==> config.mk <==
export PLATFORM = asap7
export DESIGN_NAME = bin2bcd_seq_flat
export DESIGN_NICKNAME = d
export VERILOG_FILES = /design/src/rtl/bin2bcd_if.sv /design/src/rtl/bin2bcd_seq.sv /design/src/flat_wrapper.sv
export SDC_FILE = /design/constraint.sdc
export NUM_CORES = 1
export LEC_CHECK = 0
export BUFFER_PORTS_ARGS = -buffer_cell BUFx2_ASAP7_75t_R
export CAP_MARGIN = 20
export CORE_AREA = 1 1 13.1 8.5
export CORNER = TC
export DETAILED_ROUTE_END_ITERATION = 8
export DIE_AREA = 0 0 14.1 9.5
export PLACE_DENSITY_LB_ADDON = 0.15
export SETUP_SLACK_MARGIN = 40.0
export SYNTH_ARGS = -nofsm -noshare
export SYNTH_HDL_FRONTEND = slang
export SYNTH_SLANG_ARGS = --single-unit
==> constraint.sdc <==
# times in ps, capacitances in fF
create_clock -name clk -period 360 [get_ports clk]
set_input_delay 54 -clock clk [delete_from_list [all_inputs] [get_ports clk]]
set_output_delay 54 -clock clk [all_outputs]
set_load 1 [all_outputs]
==> src/rtl/bin2bcd_if.sv <==
// Handshake bundle between a producer/consumer (master) and the bin2bcd_seq converter (slave).
interface bin2bcd_if #(
  parameter int WIDTH  = 14,
  parameter int DIGITS = 4
);
  // Valid/ready: a transfer happens on a rising edge where valid and ready are both high;
  // the source holds its data and keeps valid asserted until that edge, and ready never waits on valid.
  logic                  in_valid;
  logic                  in_ready;
  logic [WIDTH-1:0]      bin_in;
  logic                  out_valid;
  logic                  out_ready;
  logic [4*DIGITS-1:0]   bcd_out;
  logic                  overflow;
  logic                  busy;

  modport master (
    output in_valid, bin_in, out_ready,
    input  in_ready, out_valid, bcd_out, overflow, busy
  );

  modport slave (
    input  in_valid, bin_in, out_ready,
    output in_ready, out_valid, bcd_out, overflow, busy
  );
endinterface

==> src/rtl/bin2bcd_seq.sv <==
// Sequential shift-add-3 binary-to-BCD converter, one bit per clock, saturating on overflow.
// Optional macro BIN2BCD_LZ_BLANK_EN replaces leading-zero digits with the blank code 4'hF.
module bin2bcd_seq #(
  parameter int WIDTH  = 14,
  parameter int DIGITS = 4
) (
  input  logic       clk,
  input  logic       rst,
  bin2bcd_if.slave   bus,
  output logic [1:0] o_dbg_state
);
  localparam int BW = 4 * DIGITS;
  localparam int CW = $clog2(WIDTH + 1);

  typedef enum logic [1:0] {
    S_IDLE  = 2'd0,
    S_SHIFT = 2'd1,
    S_DONE  = 2'd2
  } state_t;

  state_t          r_state;
  logic [WIDTH-1:0] r_bin;
  logic [BW-1:0]   r_acc;
  logic            r_carry;
  logic [CW-1:0]   r_cnt;
  logic            r_in_ready;
  logic            r_out_valid;
  logic            r_busy;
  logic [BW-1:0]   r_bcd;
  logic            r_ovf;

  logic [BW-1:0]   w_adj;
  logic [BW-1:0]   w_shifted;
  logic            w_carry;
  logic            w_gt9;
  logic            w_ovf;
  logic [BW-1:0]   w_final;

  // One double-dabble step: correct each digit, then shift the next binary bit in.
  always_comb begin
    w_adj = r_acc;
    for (int d = 0; d < DIGITS; d++) begin
      if (r_acc[4*d +: 4] >= 4'd5)
        w_adj[4*d +: 4] = r_acc[4*d +: 4] + 4'd3;
    end
    w_shifted = {w_adj[BW-2:0], r_bin[WIDTH-1]};
    w_carry   = r_carry | w_adj[BW-1];
    w_gt9     = 1'b0;
    for (int d = 0; d < DIGITS; d++) begin
      if (w_shifted[4*d +: 4] > 4'd9)
        w_gt9 = 1'b1;
    end
    w_ovf = w_carry | w_gt9;
  end

`ifdef BIN2BCD_LZ_BLANK_EN
  logic w_lead;
  always_comb begin
    w_final = w_shifted;
    w_lead  = 1'b1;
    if (w_ovf) begin
      for (int d = 0; d < DIGITS; d++) w_final[4*d +: 4] = 4'h9;
    end else begin
      // Blank from the top down until the first nonzero digit; ones digit always shown.
      for (int d = DIGITS - 1; d >= 1; d--) begin
        if (w_lead && (w_shifted[4*d +: 4] == 4'h0))
          w_final[4*d +: 4] = 4'hF;
        else
          w_lead = 1'b0;
      end
    end
  end
`else
  always_comb begin
    w_final = w_shifted;
    if (w_ovf) begin
      for (int d = 0; d < DIGITS; d++) w_final[4*d +: 4] = 4'h9;
    end
  end
`endif

  always_ff @(posedge clk) begin
    if (rst) begin
      r_state     <= S_IDLE;
      r_bin       <= '0;
      r_acc       <= '0;
      r_carry     <= 1'b0;
      r_cnt       <= '0;
      r_in_ready  <= 1'b1;
      r_out_valid <= 1'b0;
      r_busy      <= 1'b0;
      r_bcd       <= '0;
      r_ovf       <= 1'b0;
    end else begin
      case (r_state)
        S_IDLE: begin
          if (bus.in_valid) begin
            r_bin      <= bus.bin_in;
            r_acc      <= '0;
            r_carry    <= 1'b0;
            r_cnt      <= CW'(WIDTH);
            r_in_ready <= 1'b0;
            r_busy     <= 1'b1;
            r_state    <= S_SHIFT;
          end
        end
        S_SHIFT: begin
          r_acc   <= w_shifted;
          r_carry <= w_carry;
          r_bin   <= {r_bin[WIDTH-2:0], 1'b0};
          r_cnt   <= r_cnt - 1'b1;
          if (r_cnt == CW'(1)) begin
            r_bcd       <= w_final;
            r_ovf       <= w_ovf;
            r_out_valid <= 1'b1;
            r_busy      <= 1'b0;
            r_state     <= S_DONE;
          end
        end
        S_DONE: begin
          if (bus.out_ready) begin
            r_out_valid <= 1'b0;
            r_in_ready  <= 1'b1;
            r_state     <= S_IDLE;
          end
        end
        default: r_state <= S_IDLE;
      endcase
    end
  end

  assign bus.in_ready  = r_in_ready;
  assign bus.out_valid = r_out_valid;
  assign bus.busy      = r_busy;
  assign bus.bcd_out   = r_bcd;
  assign bus.overflow  = r_ovf;
  assign o_dbg_state   = r_state;
endmodule

==> src/flat_wrapper.sv <==
// flat-port wrapper written by rule: the top's interface ports become plain ports
module bin2bcd_seq_flat 
#(
  parameter int WIDTH  = 14,
  parameter int DIGITS = 4
)
  (clk, rst, o_dbg_state, bus_in_valid, bus_bin_in, bus_out_ready, bus_in_ready, bus_out_valid, bus_bcd_out, bus_overflow, bus_busy);
  bin2bcd_if #(.WIDTH(WIDTH), .DIGITS(DIGITS)) bus_i ();
  input  logic clk;
  input  logic rst;
  output logic [1:0] o_dbg_state;
  input wire logic [$bits(bus_i.in_valid)-1:0] bus_in_valid;
  input wire logic [$bits(bus_i.bin_in)-1:0] bus_bin_in;
  input wire logic [$bits(bus_i.out_ready)-1:0] bus_out_ready;
  output wire logic [$bits(bus_i.in_ready)-1:0] bus_in_ready;
  output wire logic [$bits(bus_i.out_valid)-1:0] bus_out_valid;
  output wire logic [$bits(bus_i.bcd_out)-1:0] bus_bcd_out;
  output wire logic [$bits(bus_i.overflow)-1:0] bus_overflow;
  output wire logic [$bits(bus_i.busy)-1:0] bus_busy;
  assign bus_i.in_valid = bus_in_valid;
  assign bus_i.bin_in = bus_bin_in;
  assign bus_i.out_ready = bus_out_ready;
  assign bus_in_ready = bus_i.in_ready;
  assign bus_out_valid = bus_i.out_valid;
  assign bus_bcd_out = bus_i.bcd_out;
  assign bus_overflow = bus_i.overflow;
  assign bus_busy = bus_i.busy;
  bin2bcd_seq #(.WIDTH(WIDTH), .DIGITS(DIGITS)) u_core (.clk(clk), .rst(rst), .bus(bus_i), .o_dbg_state(o_dbg_state));
endmodule
==> metrics.csv, run 1 <==
stage;metric;value;unit
drt;Pre-antenna DRT Iters;3;
final_layout;most frequent cells in the layout;DFFHQNx1 (57), BUFx2 (42), INVx1 (39);
critical_path;worst-path maximum fanout;14;
critical_path;Critical Path RT;408;ps
floorplan;io pins;40;
power;Switching Share;25.96;%
drt;vias per cell;7.212;
power;Peak VDD IR;1.946;mV
sta;max-slew violation count;0;
worst_hold_path;Hold Path Class;input pin to flop;
drt;WL/cell;1.941;um
synth;register area share after synthesis;39.30;%
power;pwr dens;8358;nW/um2
sta;fin worst setup slack;51.89;ps
clocking;clock buffer count from CTS;9;
synth;Mapped Nets;332;
floorplan;Die Wd;14.10;um
synth;synthesized area per cell;0.1347;um2
power;Seq pwr share;52.9;%
clocking;CTS clk-pin slew, worst paths;18;ps
clocking;Skew-Pair Late Insertion Delay;60;ps
drt;DRT antenna net count;0;
drt;M3 routed WL;331;um
drt;Post-route DRC;0;
clocking;H-tree depth;3;
placed_design;dpl hpwl;537.1;um
synth;Unique masters post-synth;29;
final_layout;area grow syn2layout;10.75;%
global_route;vias in the first global route;2746;
drt;M4 Routed Length;67;um
global_route;largest net degree at the start of global routing;32;
synth;Yosys Warn Count;1;
critical_path;CP Class;flop to flop;
sta;final setup fails;0;
power;Pint;289.9;uW
critical_path;Worst setup SP type;flop;
sta;min Tclk post-route;308.1;ps
power;switching pwr;101.6;uW
drt;Starting DRT DRC Count;56;
clocking;post-CTS setup buffer count;0;
outcome;status;completed;
final_layout;share of layout cells above drive strength 1;35.90;%
power;logic gate share of total power;14.7;%
global_route;first-pass GRT wire length;1307;um
floorplan;Core Rows;27;
placed_design;RePlAce Congestion;0.5276;
synth;asr flop ratio synth;0;%
power;Clock Power Share;32.4;%
sta;Period Utilization, post-route;85.59;%
final_layout;leading cell type in the layout, fill and taps excluded;DFFHQNx1;
floorplan;Die Span Y;9.500;um
clocking;CTS tree;done;
synth;Synth Cell Area;42.30;um2
sta;Max Freq;3.246;GHz
global_route;Remaining Overflow, GRT;0;
power;post-route total power;391.5;uW
clocking;maximum root-to-sink buffer count;2;
clocking;CTS Sinks;57;
flow_run;number of max-cap violations;0;
drt;routed wire length;786;um
synth;Seq cells post-synth;57;
clocking;clock root cell;BUFx4;
final_layout;ANT cells;0;
synth;Synth Flop Type;DFFHQNx1;
sta;Clock Skews;3.600;ps
sta;Hold Vio Cnt, Final;0;
placed_design;I/O Buffers;39;
synth;cell count after synthesis;314;
sta;unrepaired setup endpoints after global routing;no;
placed_design;Cells after DPL;391;
critical_path;Critical Path AT;357;ps
critical_path;Critical Path Sink Type;flop;
floorplan;Core ar.;87.79;um2
floorplan;die area;134.0;um2
sta;Worst-Margin Slew;188.1;ps
drt;wl on M2;362;um
floorplan;Initial Util;48.18;%
placed_design;post-place setup slack;35.21;ps
final_layout;Final Instance Count excl. Fillers;405;
global_route;total track usage;7.777;%
drt;via count;2921;
power;Lkg Pwr;0.04124;uW
sta;Slew Limit Headroom;41.22;%
sta;Setup TNS Final;0;ps
final_layout;Final #Nets;366;
-- timing repair --
action | in CTS | in global routing
setup endpoints to repair | 8 | 14
gates resized for setup | 1 | 1
hold buffers | 0 | 0
pin swaps | 0 | 0
gates cloned | 0 | 0
hold endpoints to repair | 0 | 0
-- kinds of logic after synthesis --
kind of cell    Yosys count  synth area share (%)
compound gates          109                 32.23
simple gates             80                 17.48
buf+inv                  61                 8.342
flops                    57                 39.30
xor+xnor                  7                 2.654
-- synthesized netlist by cell type, types with 3 or more instances --
| cell type | number | share of area (%) |
|---|---|---|
| XNOR2x2 | 7 | 2.7 |
| NOR2x1 | 12 | 2.5 |
| OAI21x1 | 5 | 1.4 |
| AOI22x1 | 4 | 1.4 |
| AOI221x1 | 7 | 3.4 |
| OAI22x1 | 8 | 2.8 |
| AOI21x1 | 8 | 2.2 |
| OA211x2 | 18 | 5.0 |
| AND2x2 | 17 | 3.5 |
| BUFx6f | 3 | 1.0 |
| AOI211x1 | 13 | 5.4 |
| INVx1 | 39 | 4.0 |
| OA21x2 | 18 | 4.3 |
| OR2x2 | 3 | 0.62 |
| DFFHQNx1 | 57 | 39 |
| AO32x1 | 4 | 1.1 |
| AND4x1 | 9 | 2.2 |
| AND3x1 | 6 | 1.2 |
| BUFx2 | 17 | 2.9 |
| AO21x1 | 21 | 4.3 |
| NAND2x1 | 25 | 5.2 |
| OR3x1 | 6 | 1.2 |
-- worst max-delay path: stages, from the launching register on --
cell and delay (ps):
DFFHQNx1 73, INVx3 36, AND5x2 62, AND4x1 42
BUFx3 27, AND4x1 31, OA21x2 21
-- sequential cells by signal, summed over array words and instances, names as in the netlist --
register              count
u_core.r_bin             14
u_core.bus.overflow       1
u_core.bus.in_ready       1
u_core.bus.busy           1
u_core.r_acc             16
u_core.r_cnt              4
u_core.bus.bcd_out       16
u_core.r_carry            1
u_core.bus.out_valid      1
u_core.o_dbg_state        2
-- through the flow --
step | instance area [um2] | hold slack [ps] | util, %
2_1_floorplan | 42.30 | 55.41 | -
3_3_place_gp | 45.45 | 57.41 | 51.77
3_5_place_dp | 45.45 | 57.17 | 51.77
4_1_cts | 46.83 | 21.58 | 53.35
5_1_grt | 46.85 | 20.65 | 53.36
6_report | 46.85 | 22.65 | 53.36
-- routing by layer --
metal	up-vias	GRT usage (%)	share of wire, %
M7	-	0	0
M6	0	0	0
M5	0	2.262	3.2
M4	33	3.468	8.5
M3	144	12.99	42
M2	1581	19.39	46
M1	1163	-	-
-- power groups by stage --
stage	sequential, uW	combinational, uW	clock [uW]
6_report	207	57.7	127
5_1_grt	207	60.7	134
4_1_cts	207	58.1	128
3_5_place_dp	214	57.7	0
3_3_place_gp	214	57.7	0
2_1_floorplan	213	48.8	0
-- final cells by class --
type                       count  area, um2
clock buffer                  14      1.371
fill                         460      40.94
inverter                      40      1.779
multi-input combinational    196      22.16
sequential                    57      16.62
tap                           54      1.575
timing repair buffer          44      3.339
-- path summary, 6_finish.rpt --
check,from,to,slack (ps),cells past startpoint
max,u_core.o_dbg_state[0],u_core.bus.bcd_out[9],52,6
min,bus_out_ready,u_core.o_dbg_state[1],23,3
max reg2reg,u_core.o_dbg_state[0],u_core.bus.bcd_out[9],52,6
min reg2reg,u_core.r_bin[4],u_core.r_bin[4],57,1
(Power assumes the default switching activity.)
==> run 2: changes to the inputs <==
- BUFFER_PORTS_ARGS: -buffer_cell BUFx2_ASAP7_75t_R -> -buffer_cell BUFx4_ASAP7_75t_R
- MAX_ROUTING_LAYER: unset -> M5
==> metrics.csv, run 2 (synthesis results as in run 1) <==
stage;metric;value;unit;change
flow_run;number of max-cap violations;0;;unchanged
power;Switching Share;24.70;%;-1.3 points
clocking;clock buffer count from CTS;9;;unchanged
global_route;vias in the first global route;2681;;-2.4%
floorplan;Core ar.;87.79;um2;unchanged
sta;final setup fails;0;;unchanged
clocking;CTS Sinks;57;;unchanged
sta;min Tclk post-route;308.9;ps;+0.7379 ps
drt;Starting DRT DRC Count;76;;+36%
floorplan;die area;134.0;um2;unchanged
final_layout;leading cell type in the layout, fill and taps excluded;DFFHQNx1;;
floorplan;Core Rows;27;;unchanged
clocking;maximum root-to-sink buffer count;2;;unchanged
sta;Clock Skews;3.707;ps;+0.1071 ps
final_layout;area grow syn2layout;14.82;%;
clocking;CTS tree;done;;
critical_path;worst-path maximum fanout;14;;unchanged
sta;Slew Limit Headroom;54.86;%;+14 points
placed_design;dpl hpwl;536.4;um;-0.13%
drt;WL/cell;1.949;um;+0.40%
placed_design;RePlAce Congestion;0.5593;;+6.0%
placed_design;I/O Buffers;39;;unchanged
sta;Worst-Margin Slew;144.4;ps;-43.66 ps
critical_path;CP Class;flop to flop;;
floorplan;io pins;40;;unchanged
sta;Setup TNS Final;0;ps;unchanged
power;Seq pwr share;47.9;%;-5.0 points
final_layout;share of layout cells above drive strength 1;36.72;%;+0.83 points
critical_path;Critical Path Sink Type;flop;;
drt;Pre-antenna DRT Iters;4;;+1
global_route;largest net degree at the start of global routing;32;;unchanged
final_layout;Final Instance Count excl. Fillers;408;;+0.74%
critical_path;R2R depth;6;;unchanged
final_layout;most frequent cells in the layout;DFFHQNx1 (56), BUFx4 (48), INVx1 (39);;
final_layout;ANT cells;0;;unchanged
outcome;status;completed;;
critical_path;Worst setup SP type;flop;;
drt;Post-route DRC;0;;unchanged
clocking;H-tree depth;3;;unchanged
clocking;CTS clk-pin slew, worst paths;20;ps;about the same
power;Pint;324.7;uW;+12%
drt;via count;2980;;+2.0%
drt;vias per cell;7.304;;+1.3%
worst_hold_path;Hold Path Class;input pin to flop;;
global_route;total track usage;9.858;%;+2.1 points
power;Clock Power Share;37.9;%;+5.5 points
critical_path;Critical Path RT;409;ps;about the same
critical_path;Critical Path AT;358;ps;about the same
sta;max-slew violation count;0;;unchanged
power;switching pwr;106.5;uW;+4.8%
floorplan;Die Span Y;9.500;um;unchanged
floorplan;Die Wd;14.10;um;unchanged
sta;Max Freq;3.238;GHz;-0.24%
sta;Hold Vio Cnt, Final;0;;unchanged
power;Peak VDD IR;2.684;mV;+38%
power;logic gate share of total power;14.1;%;-0.6 points
sta;Period Utilization, post-route;85.79;%;+0.20 points
global_route;Remaining Overflow, GRT;0;;unchanged
final_layout;Final #Nets;367;;+0.27%
clocking;clock root cell;BUFx4;;
worst_hold_path;WHS Path Cells;3;;unchanged
placed_design;Cells after DPL;392;;+0.26%
power;pwr dens;8880;nW/um2;+6.2%
drt;routed wire length;795;um;+1.1%
drt;DRT antenna net count;0;;unchanged
sta;unrepaired setup endpoints after global routing;no;;
global_route;first-pass GRT wire length;1275;um;-2.4%
floorplan;Initial Util;48.18;%;unchanged
power;Lkg Pwr;0.04501;uW;+9.1%
clocking;Skew-Pair Late Insertion Delay;61;ps;about the same
final_layout;final core occ;55.32;%;+2.0 points
[run 2: changes by cell type in the layout (fill, tap and decap cells not counted)]
cell,before,now
BUFx2,42,2
DFFHQNx2,0,1
DFFHQNx1,57,56
BUFx6f,1,0
BUFx3,4,6
BUFx10,0,3
BUFx4,9,48
[run 2: metrics by stage]
step           instance area (um2)  hold slack [ps]  setup WS, ps  power [uW]
2_1_floorplan                42.30            55.41         87.00       261.3
3_3_place_gp                 46.61            57.08         43.09       274.6
3_5_place_dp                 46.61            57.00         35.17       274.6
4_1_cts                      48.54            24.36         43.99       431.4
5_1_grt                      48.57            22.92         43.30       441.8
6_report                     48.57            25.62         51.15       431.3
[run 2: timing repair]
item                       4_1_cts  5_1_grt
setup endpoints to repair        9       16
hold buffers                     0        0
setup buffers                    0        0
hold endpoints to repair         0        0
pin swaps                        0        1
resized for setup                1        2
[run 2: cell type report]
type                       instances  area (um2)
multi-input combinational        196       22.16
timing repair buffer              45       4.505
sequential                        57       16.64
tap                               54       1.575
inverter                          40       1.779
clock buffer                      16       1.910
fill                             490       39.22
[run 2: per-layer routing]
metal,GRT usage (%),wire length [um],up-vias
M7,-,0,-
M6,-,0,0
M4,2.990,58,34
M5,2.456,23,0
M1,-,-,1167
M2,19.27,373,1642
M3,12.54,340,137
[run 2: worst max-delay path, cell delays in order (launching register included)]
cell,delay [ps]
DFFHQNx2,76
INVx3,32
AND5x2,60
AND4x1,43
BUFx3,28
AND4x1,31
OA21x2,22
[run 2: path summary, 6_finish.rpt]
check | slack (ps) | endpoint | startpoint
setup reg to reg | 51 | u_core.bus.bcd_out[14] | u_core.o_dbg_state[0]
setup / recovery | 51 | u_core.bus.bcd_out[14] | u_core.o_dbg_state[0]
hold reg to reg | 58 | u_core.r_bin[2] | u_core.r_bin[2]
hold / removal | 26 | u_core.o_dbg_state[1] | bus_out_ready
[run 2: power by group through the flow]
stage / clock (uW) / combinational [uW] / sequential (uW)
finish: 164 / 61.0 / 207
global route: 171 / 63.9 / 207
CTS: 164 / 61.2 / 207
detailed placement: 0 / 60.8 / 214
global placement: 0 / 60.9 / 214
floorplan: 0 / 48.8 / 213
==> run 3: changes to the inputs <==
- ABC_AREA: unset -> 1
- CORE_AREA: 1 1 13.1 8.5 -> 1 1 13.3 8.6
- DIE_AREA: 0 0 14.1 9.5 -> 0 0 14.3 9.6
- SLEW_MARGIN: unset -> 20
==> metrics.csv, run 3 <==
stage;metric;value;unit;change
final_layout;share of layout cells above drive strength 1;34.76;%;-2.0 points
critical_path;CP peak stage delay;92;ps;+16 ps
critical_path;reg2reg end;u_core.bus.busy;;
critical_path;worst-path maximum fanout;14;;unchanged
critical_path;R2R depth;6;;unchanged
final_layout;final core occ;55.41;%;+0.086 points
global_route;largest net degree at the start of global routing;38;;+19%
worst_hold_path;WHS Path Cells;3;;unchanged
drt;vias per cell;6.455;;-12%
synth;Yosys Warn Count;1;;unchanged
synth;cell count after synthesis;354;;+13%
power;logic gate share of total power;14.9;%;+0.8 points
clocking;CTS tree;done;;
flow_run;number of max-cap violations;0;;unchanged
drt;Starting DRT DRC Count;45;;-41%
power;Seq pwr share;49.1;%;+1.2 points
sta;final hold slack;26.78;ps;+1.153 ps
critical_path;worst path cell trace;INVx6 -> NOR2x2 -> INVx1 -> NOR2x1 -> OA21x2 -> OA21x2;;
power;Peak VDD IR;2.163;mV;-19%
final_layout;Final Instance Count excl. Fillers;451;;+11%
clocking;H-tree depth;3;;unchanged
worst_hold_path;Hold Path Class;input pin to flop;;
drt;routed wire length;761;um;-4.3%
final_layout;Final #Nets;410;;+12%
critical_path;Crit path buffers/inverters;2;;unchanged
outcome;status;completed;;
clocking;clock buffer count from CTS;9;;unchanged
sta;unrepaired setup endpoints after global routing;no;;
sta;Hold Vio Cnt, Final;0;;unchanged
critical_path;Critical Path Sink Type;flop;;
synth;area share of the largest cell type after synthesis;38.46;%;-0.84 points
power;Clock Power Share;36.0;%;-1.9 points
critical_path;Critical-path top delay cell;DFFHQNx1;;
critical_path;Critical Path RT;417;ps;+8 ps
global_route;Remaining Overflow, GRT;0;;unchanged
critical_path;Worst setup SP type;flop;;
clocking;maximum root-to-sink buffer count;2;;unchanged
placed_design;I/O Buffers;39;;unchanged
global_route;vias in the first global route;2712;;+1.2%
power;Pint;310.8;uW;-4.3%
drt;DRT antenna net count;0;;unchanged
sta;Slew Limit Headroom;65.83;%;+11 points
sta;Clock Skews;4.286;ps;+0.5794 ps
power;switching pwr;102.6;uW;-3.6%
power;pwr dens;8350;nW/um2;-6.0%
synth;Commonest cells post-synth;INVx1 (66), DFFHQNx1 (57), OA21x2 (34), AO21x1 (30), AOI21x1 (27);;
placed_design;Cells after DPL;435;;+11%
floorplan;Core Rows;27;;unchanged
clocking;Skew-Pair Late Insertion Delay;61;ps;about the same
worst_hold_path;hold path startpoint;bus_out_ready;;
global_route;total track usage;9.468;%;-0.39 points
synth;largest area contributor in the netlist;DFFHQNx1;;
placed_design;RePlAce Congestion;0.5742;;+2.7%
final_layout;area grow syn2layout;14.58;%;
final_layout;finished layout cell area;49.51;um2;+2.0%
worst_hold_path;Hold EP;u_core.o_dbg_state[1];;
floorplan;Initial Util;48.36;%;+0.18 points
power;Switching Share;24.83;%;+0.13 points
drt;M3 routed WL;324;um;-4.7%
sta;final setup fails;0;;unchanged
final_layout;leading cell type in the layout, fill and taps excluded;INVx1;;
critical_path;Critical R2R Launch;u_core.o_dbg_state[1];;
floorplan;Core ar.;89.36;um2;+1.8%
floorplan;Die Wd;14.30;um;+1.4%
clocking;hold buffers post-CTS;0;;unchanged
clocking;CTS Sinks;57;;unchanged
clocking;CTS clk-pin slew, worst paths;19;ps;about the same
final_layout;most frequent cells in the layout;INVx1 (66), DFFHQNx1 (57), BUFx4 (48);;
drt;via count;2911;;-2.3%
drt;M4 Routed Length;60;um;+3.4%
sta;Setup TNS Final;0;ps;unchanged
synth;synthesized area per cell;0.1221;um2;-9.4%
drt;wl on M2;345;um;-7.5%
synth;Synth Flop Type;DFFHQNx1;;
synth;Synth Cell Area;43.22;um2;+2.2%
final_layout;ANT cells;0;;unchanged
placed_design;Placed Area;47.78;um2;+2.5%
global_route;first-pass GRT wire length;1263;um;-0.94%
drt;WL/cell;1.687;um;-13%
final_layout;number of fill cells;468;;-4.5%
clocking;CTS resizes;0;;-1
synth;register area share after synthesis;38.46;%;-0.84 points
clocking;clock root cell;BUFx4;;
sta;Max Freq;3.413;GHz;+5.4%
floorplan;Die Span Y;9.600;um;+1.1%
synth;Unique masters post-synth;26;;-10%
synth;Seq cells post-synth;57;;unchanged
critical_path;cell family with most CP delay;flip-flops;;
critical_path;most used cell along the critical path;OA21x2;;
synth;Mapped Nets;372;;+12%
sta;Period Utilization, post-route;81.38;%;-4.4 points
drt;Pre-antenna DRT Iters;3;;-1
sta;min Tclk post-route;293.0;ps;-15.88 ps
sta;max-slew violation count;0;;unchanged
synth;top cells by area, synth;DFFHQNx1 (38%), OA21x2 (8.0%), AOI21x1 (7.3%), INVx1 (6.7%), AO21x1 (6.1%);;
placed_design;dpl hpwl;535.4;um;-0.19%
critical_path;reg2reg setup slack;67;ps;+16 ps
power;Lkg Pwr;0.04872;uW;+8.2%
synth;count leader, synth;INVx1;;
critical_path;Critical Path AT;350;ps;-8 ps
critical_path;CP Class;flop to flop;;
clocking;post-CTS setup buffer count;0;;unchanged
floorplan;die area;137.3;um2;+2.5%
sta;Worst-Margin Slew;109.4;ps;-35.08 ps
synth;asr flop ratio synth;0;%;unchanged
drt;Post-route DRC;0;;unchanged
floorplan;io pins;40;;unchanged
run 3: area by class of cell:
type / count / area [um2] / area share, %
clock buffer: 15 / 1.662 / 3.357
clock inverter: 1 / 0.07290 / 0.1472
inverter: 68 / 3.062 / 6.184
multi-input combinational: 211 / 21.96 / 44.35
sequential: 57 / 16.62 / 33.57
tap: 54 / 1.575 / 3.180
timing repair buffer: 45 / 4.564 / 9.217
run 3: worst max path at each step:
stage	startpoint	to	depth (start not counted)
final	u_core.o_dbg_state[1]	u_core.bus.busy	6
after global routing	u_core.o_dbg_state[1]	u_core.bus.bcd_out[14]	8
after CTS	u_core.o_dbg_state[1]	u_core.bus.bcd_out[14]	8
after detailed placement	u_core.o_dbg_state[1]	u_core.r_bin[12]	6
after global placement	u_core.o_dbg_state[1]	u_core.r_bin[4]	6
after floorplan	u_core.r_acc[0]	u_core.bus.bcd_out[2]	9
run 3: metrics by stage:
step	setup slack, ps	total power [uW]
after floorplan	90.24	258.8
after global placement	73.59	271.4
after detailed placement	69.47	271.5
after CTS	69.03	415.6
after global routing	53.81	424.2
final	67.03	413.5
run 3: kinds of logic (layout without fill, tap and decap cells):
logic type | Yosys count | in the layout | share of synthesized area, %
and+or+nand+nor | 81 | 81 | 17.75
buffers and inverters | 86 | 129 | 10.73
AOI/OAI and AO/OA | 121 | 121 | 29.72
DFF | 57 | 57 | 38.46
xor gates and xnor gates | 9 | 9 | 3.340
run 3: layer usage:
metal / GRT usage [%] / up-vias / share of wire [%]
M4: 2.843 / 48 / 7.9
M5: 2.834 / 0 / 4.2
M1: - / 1223 / -
M7: - / - / 0
M2: 17.29 / 1489 / 45
M6: - / 0 / 0
M3: 12.73 / 151 / 43
run 3: power groups by stage:
stage | Sequential, uW | Combinational (uW) | Clock [uW]
2_1_floorplan | 209 | 49.3 | 0
3_3_place_gp | 210 | 61.4 | 0
3_5_place_dp | 210 | 61.5 | 0
4_1_cts | 203 | 61.7 | 151
5_1_grt | 203 | 64.6 | 157
6_report | 203 | 61.7 | 149
run 3: tightest hold or removal path: cells and delay by family:
family          cells  cell delay (ps)
compound gates      1                9
buf+inv             1               20
simple gates        1               17
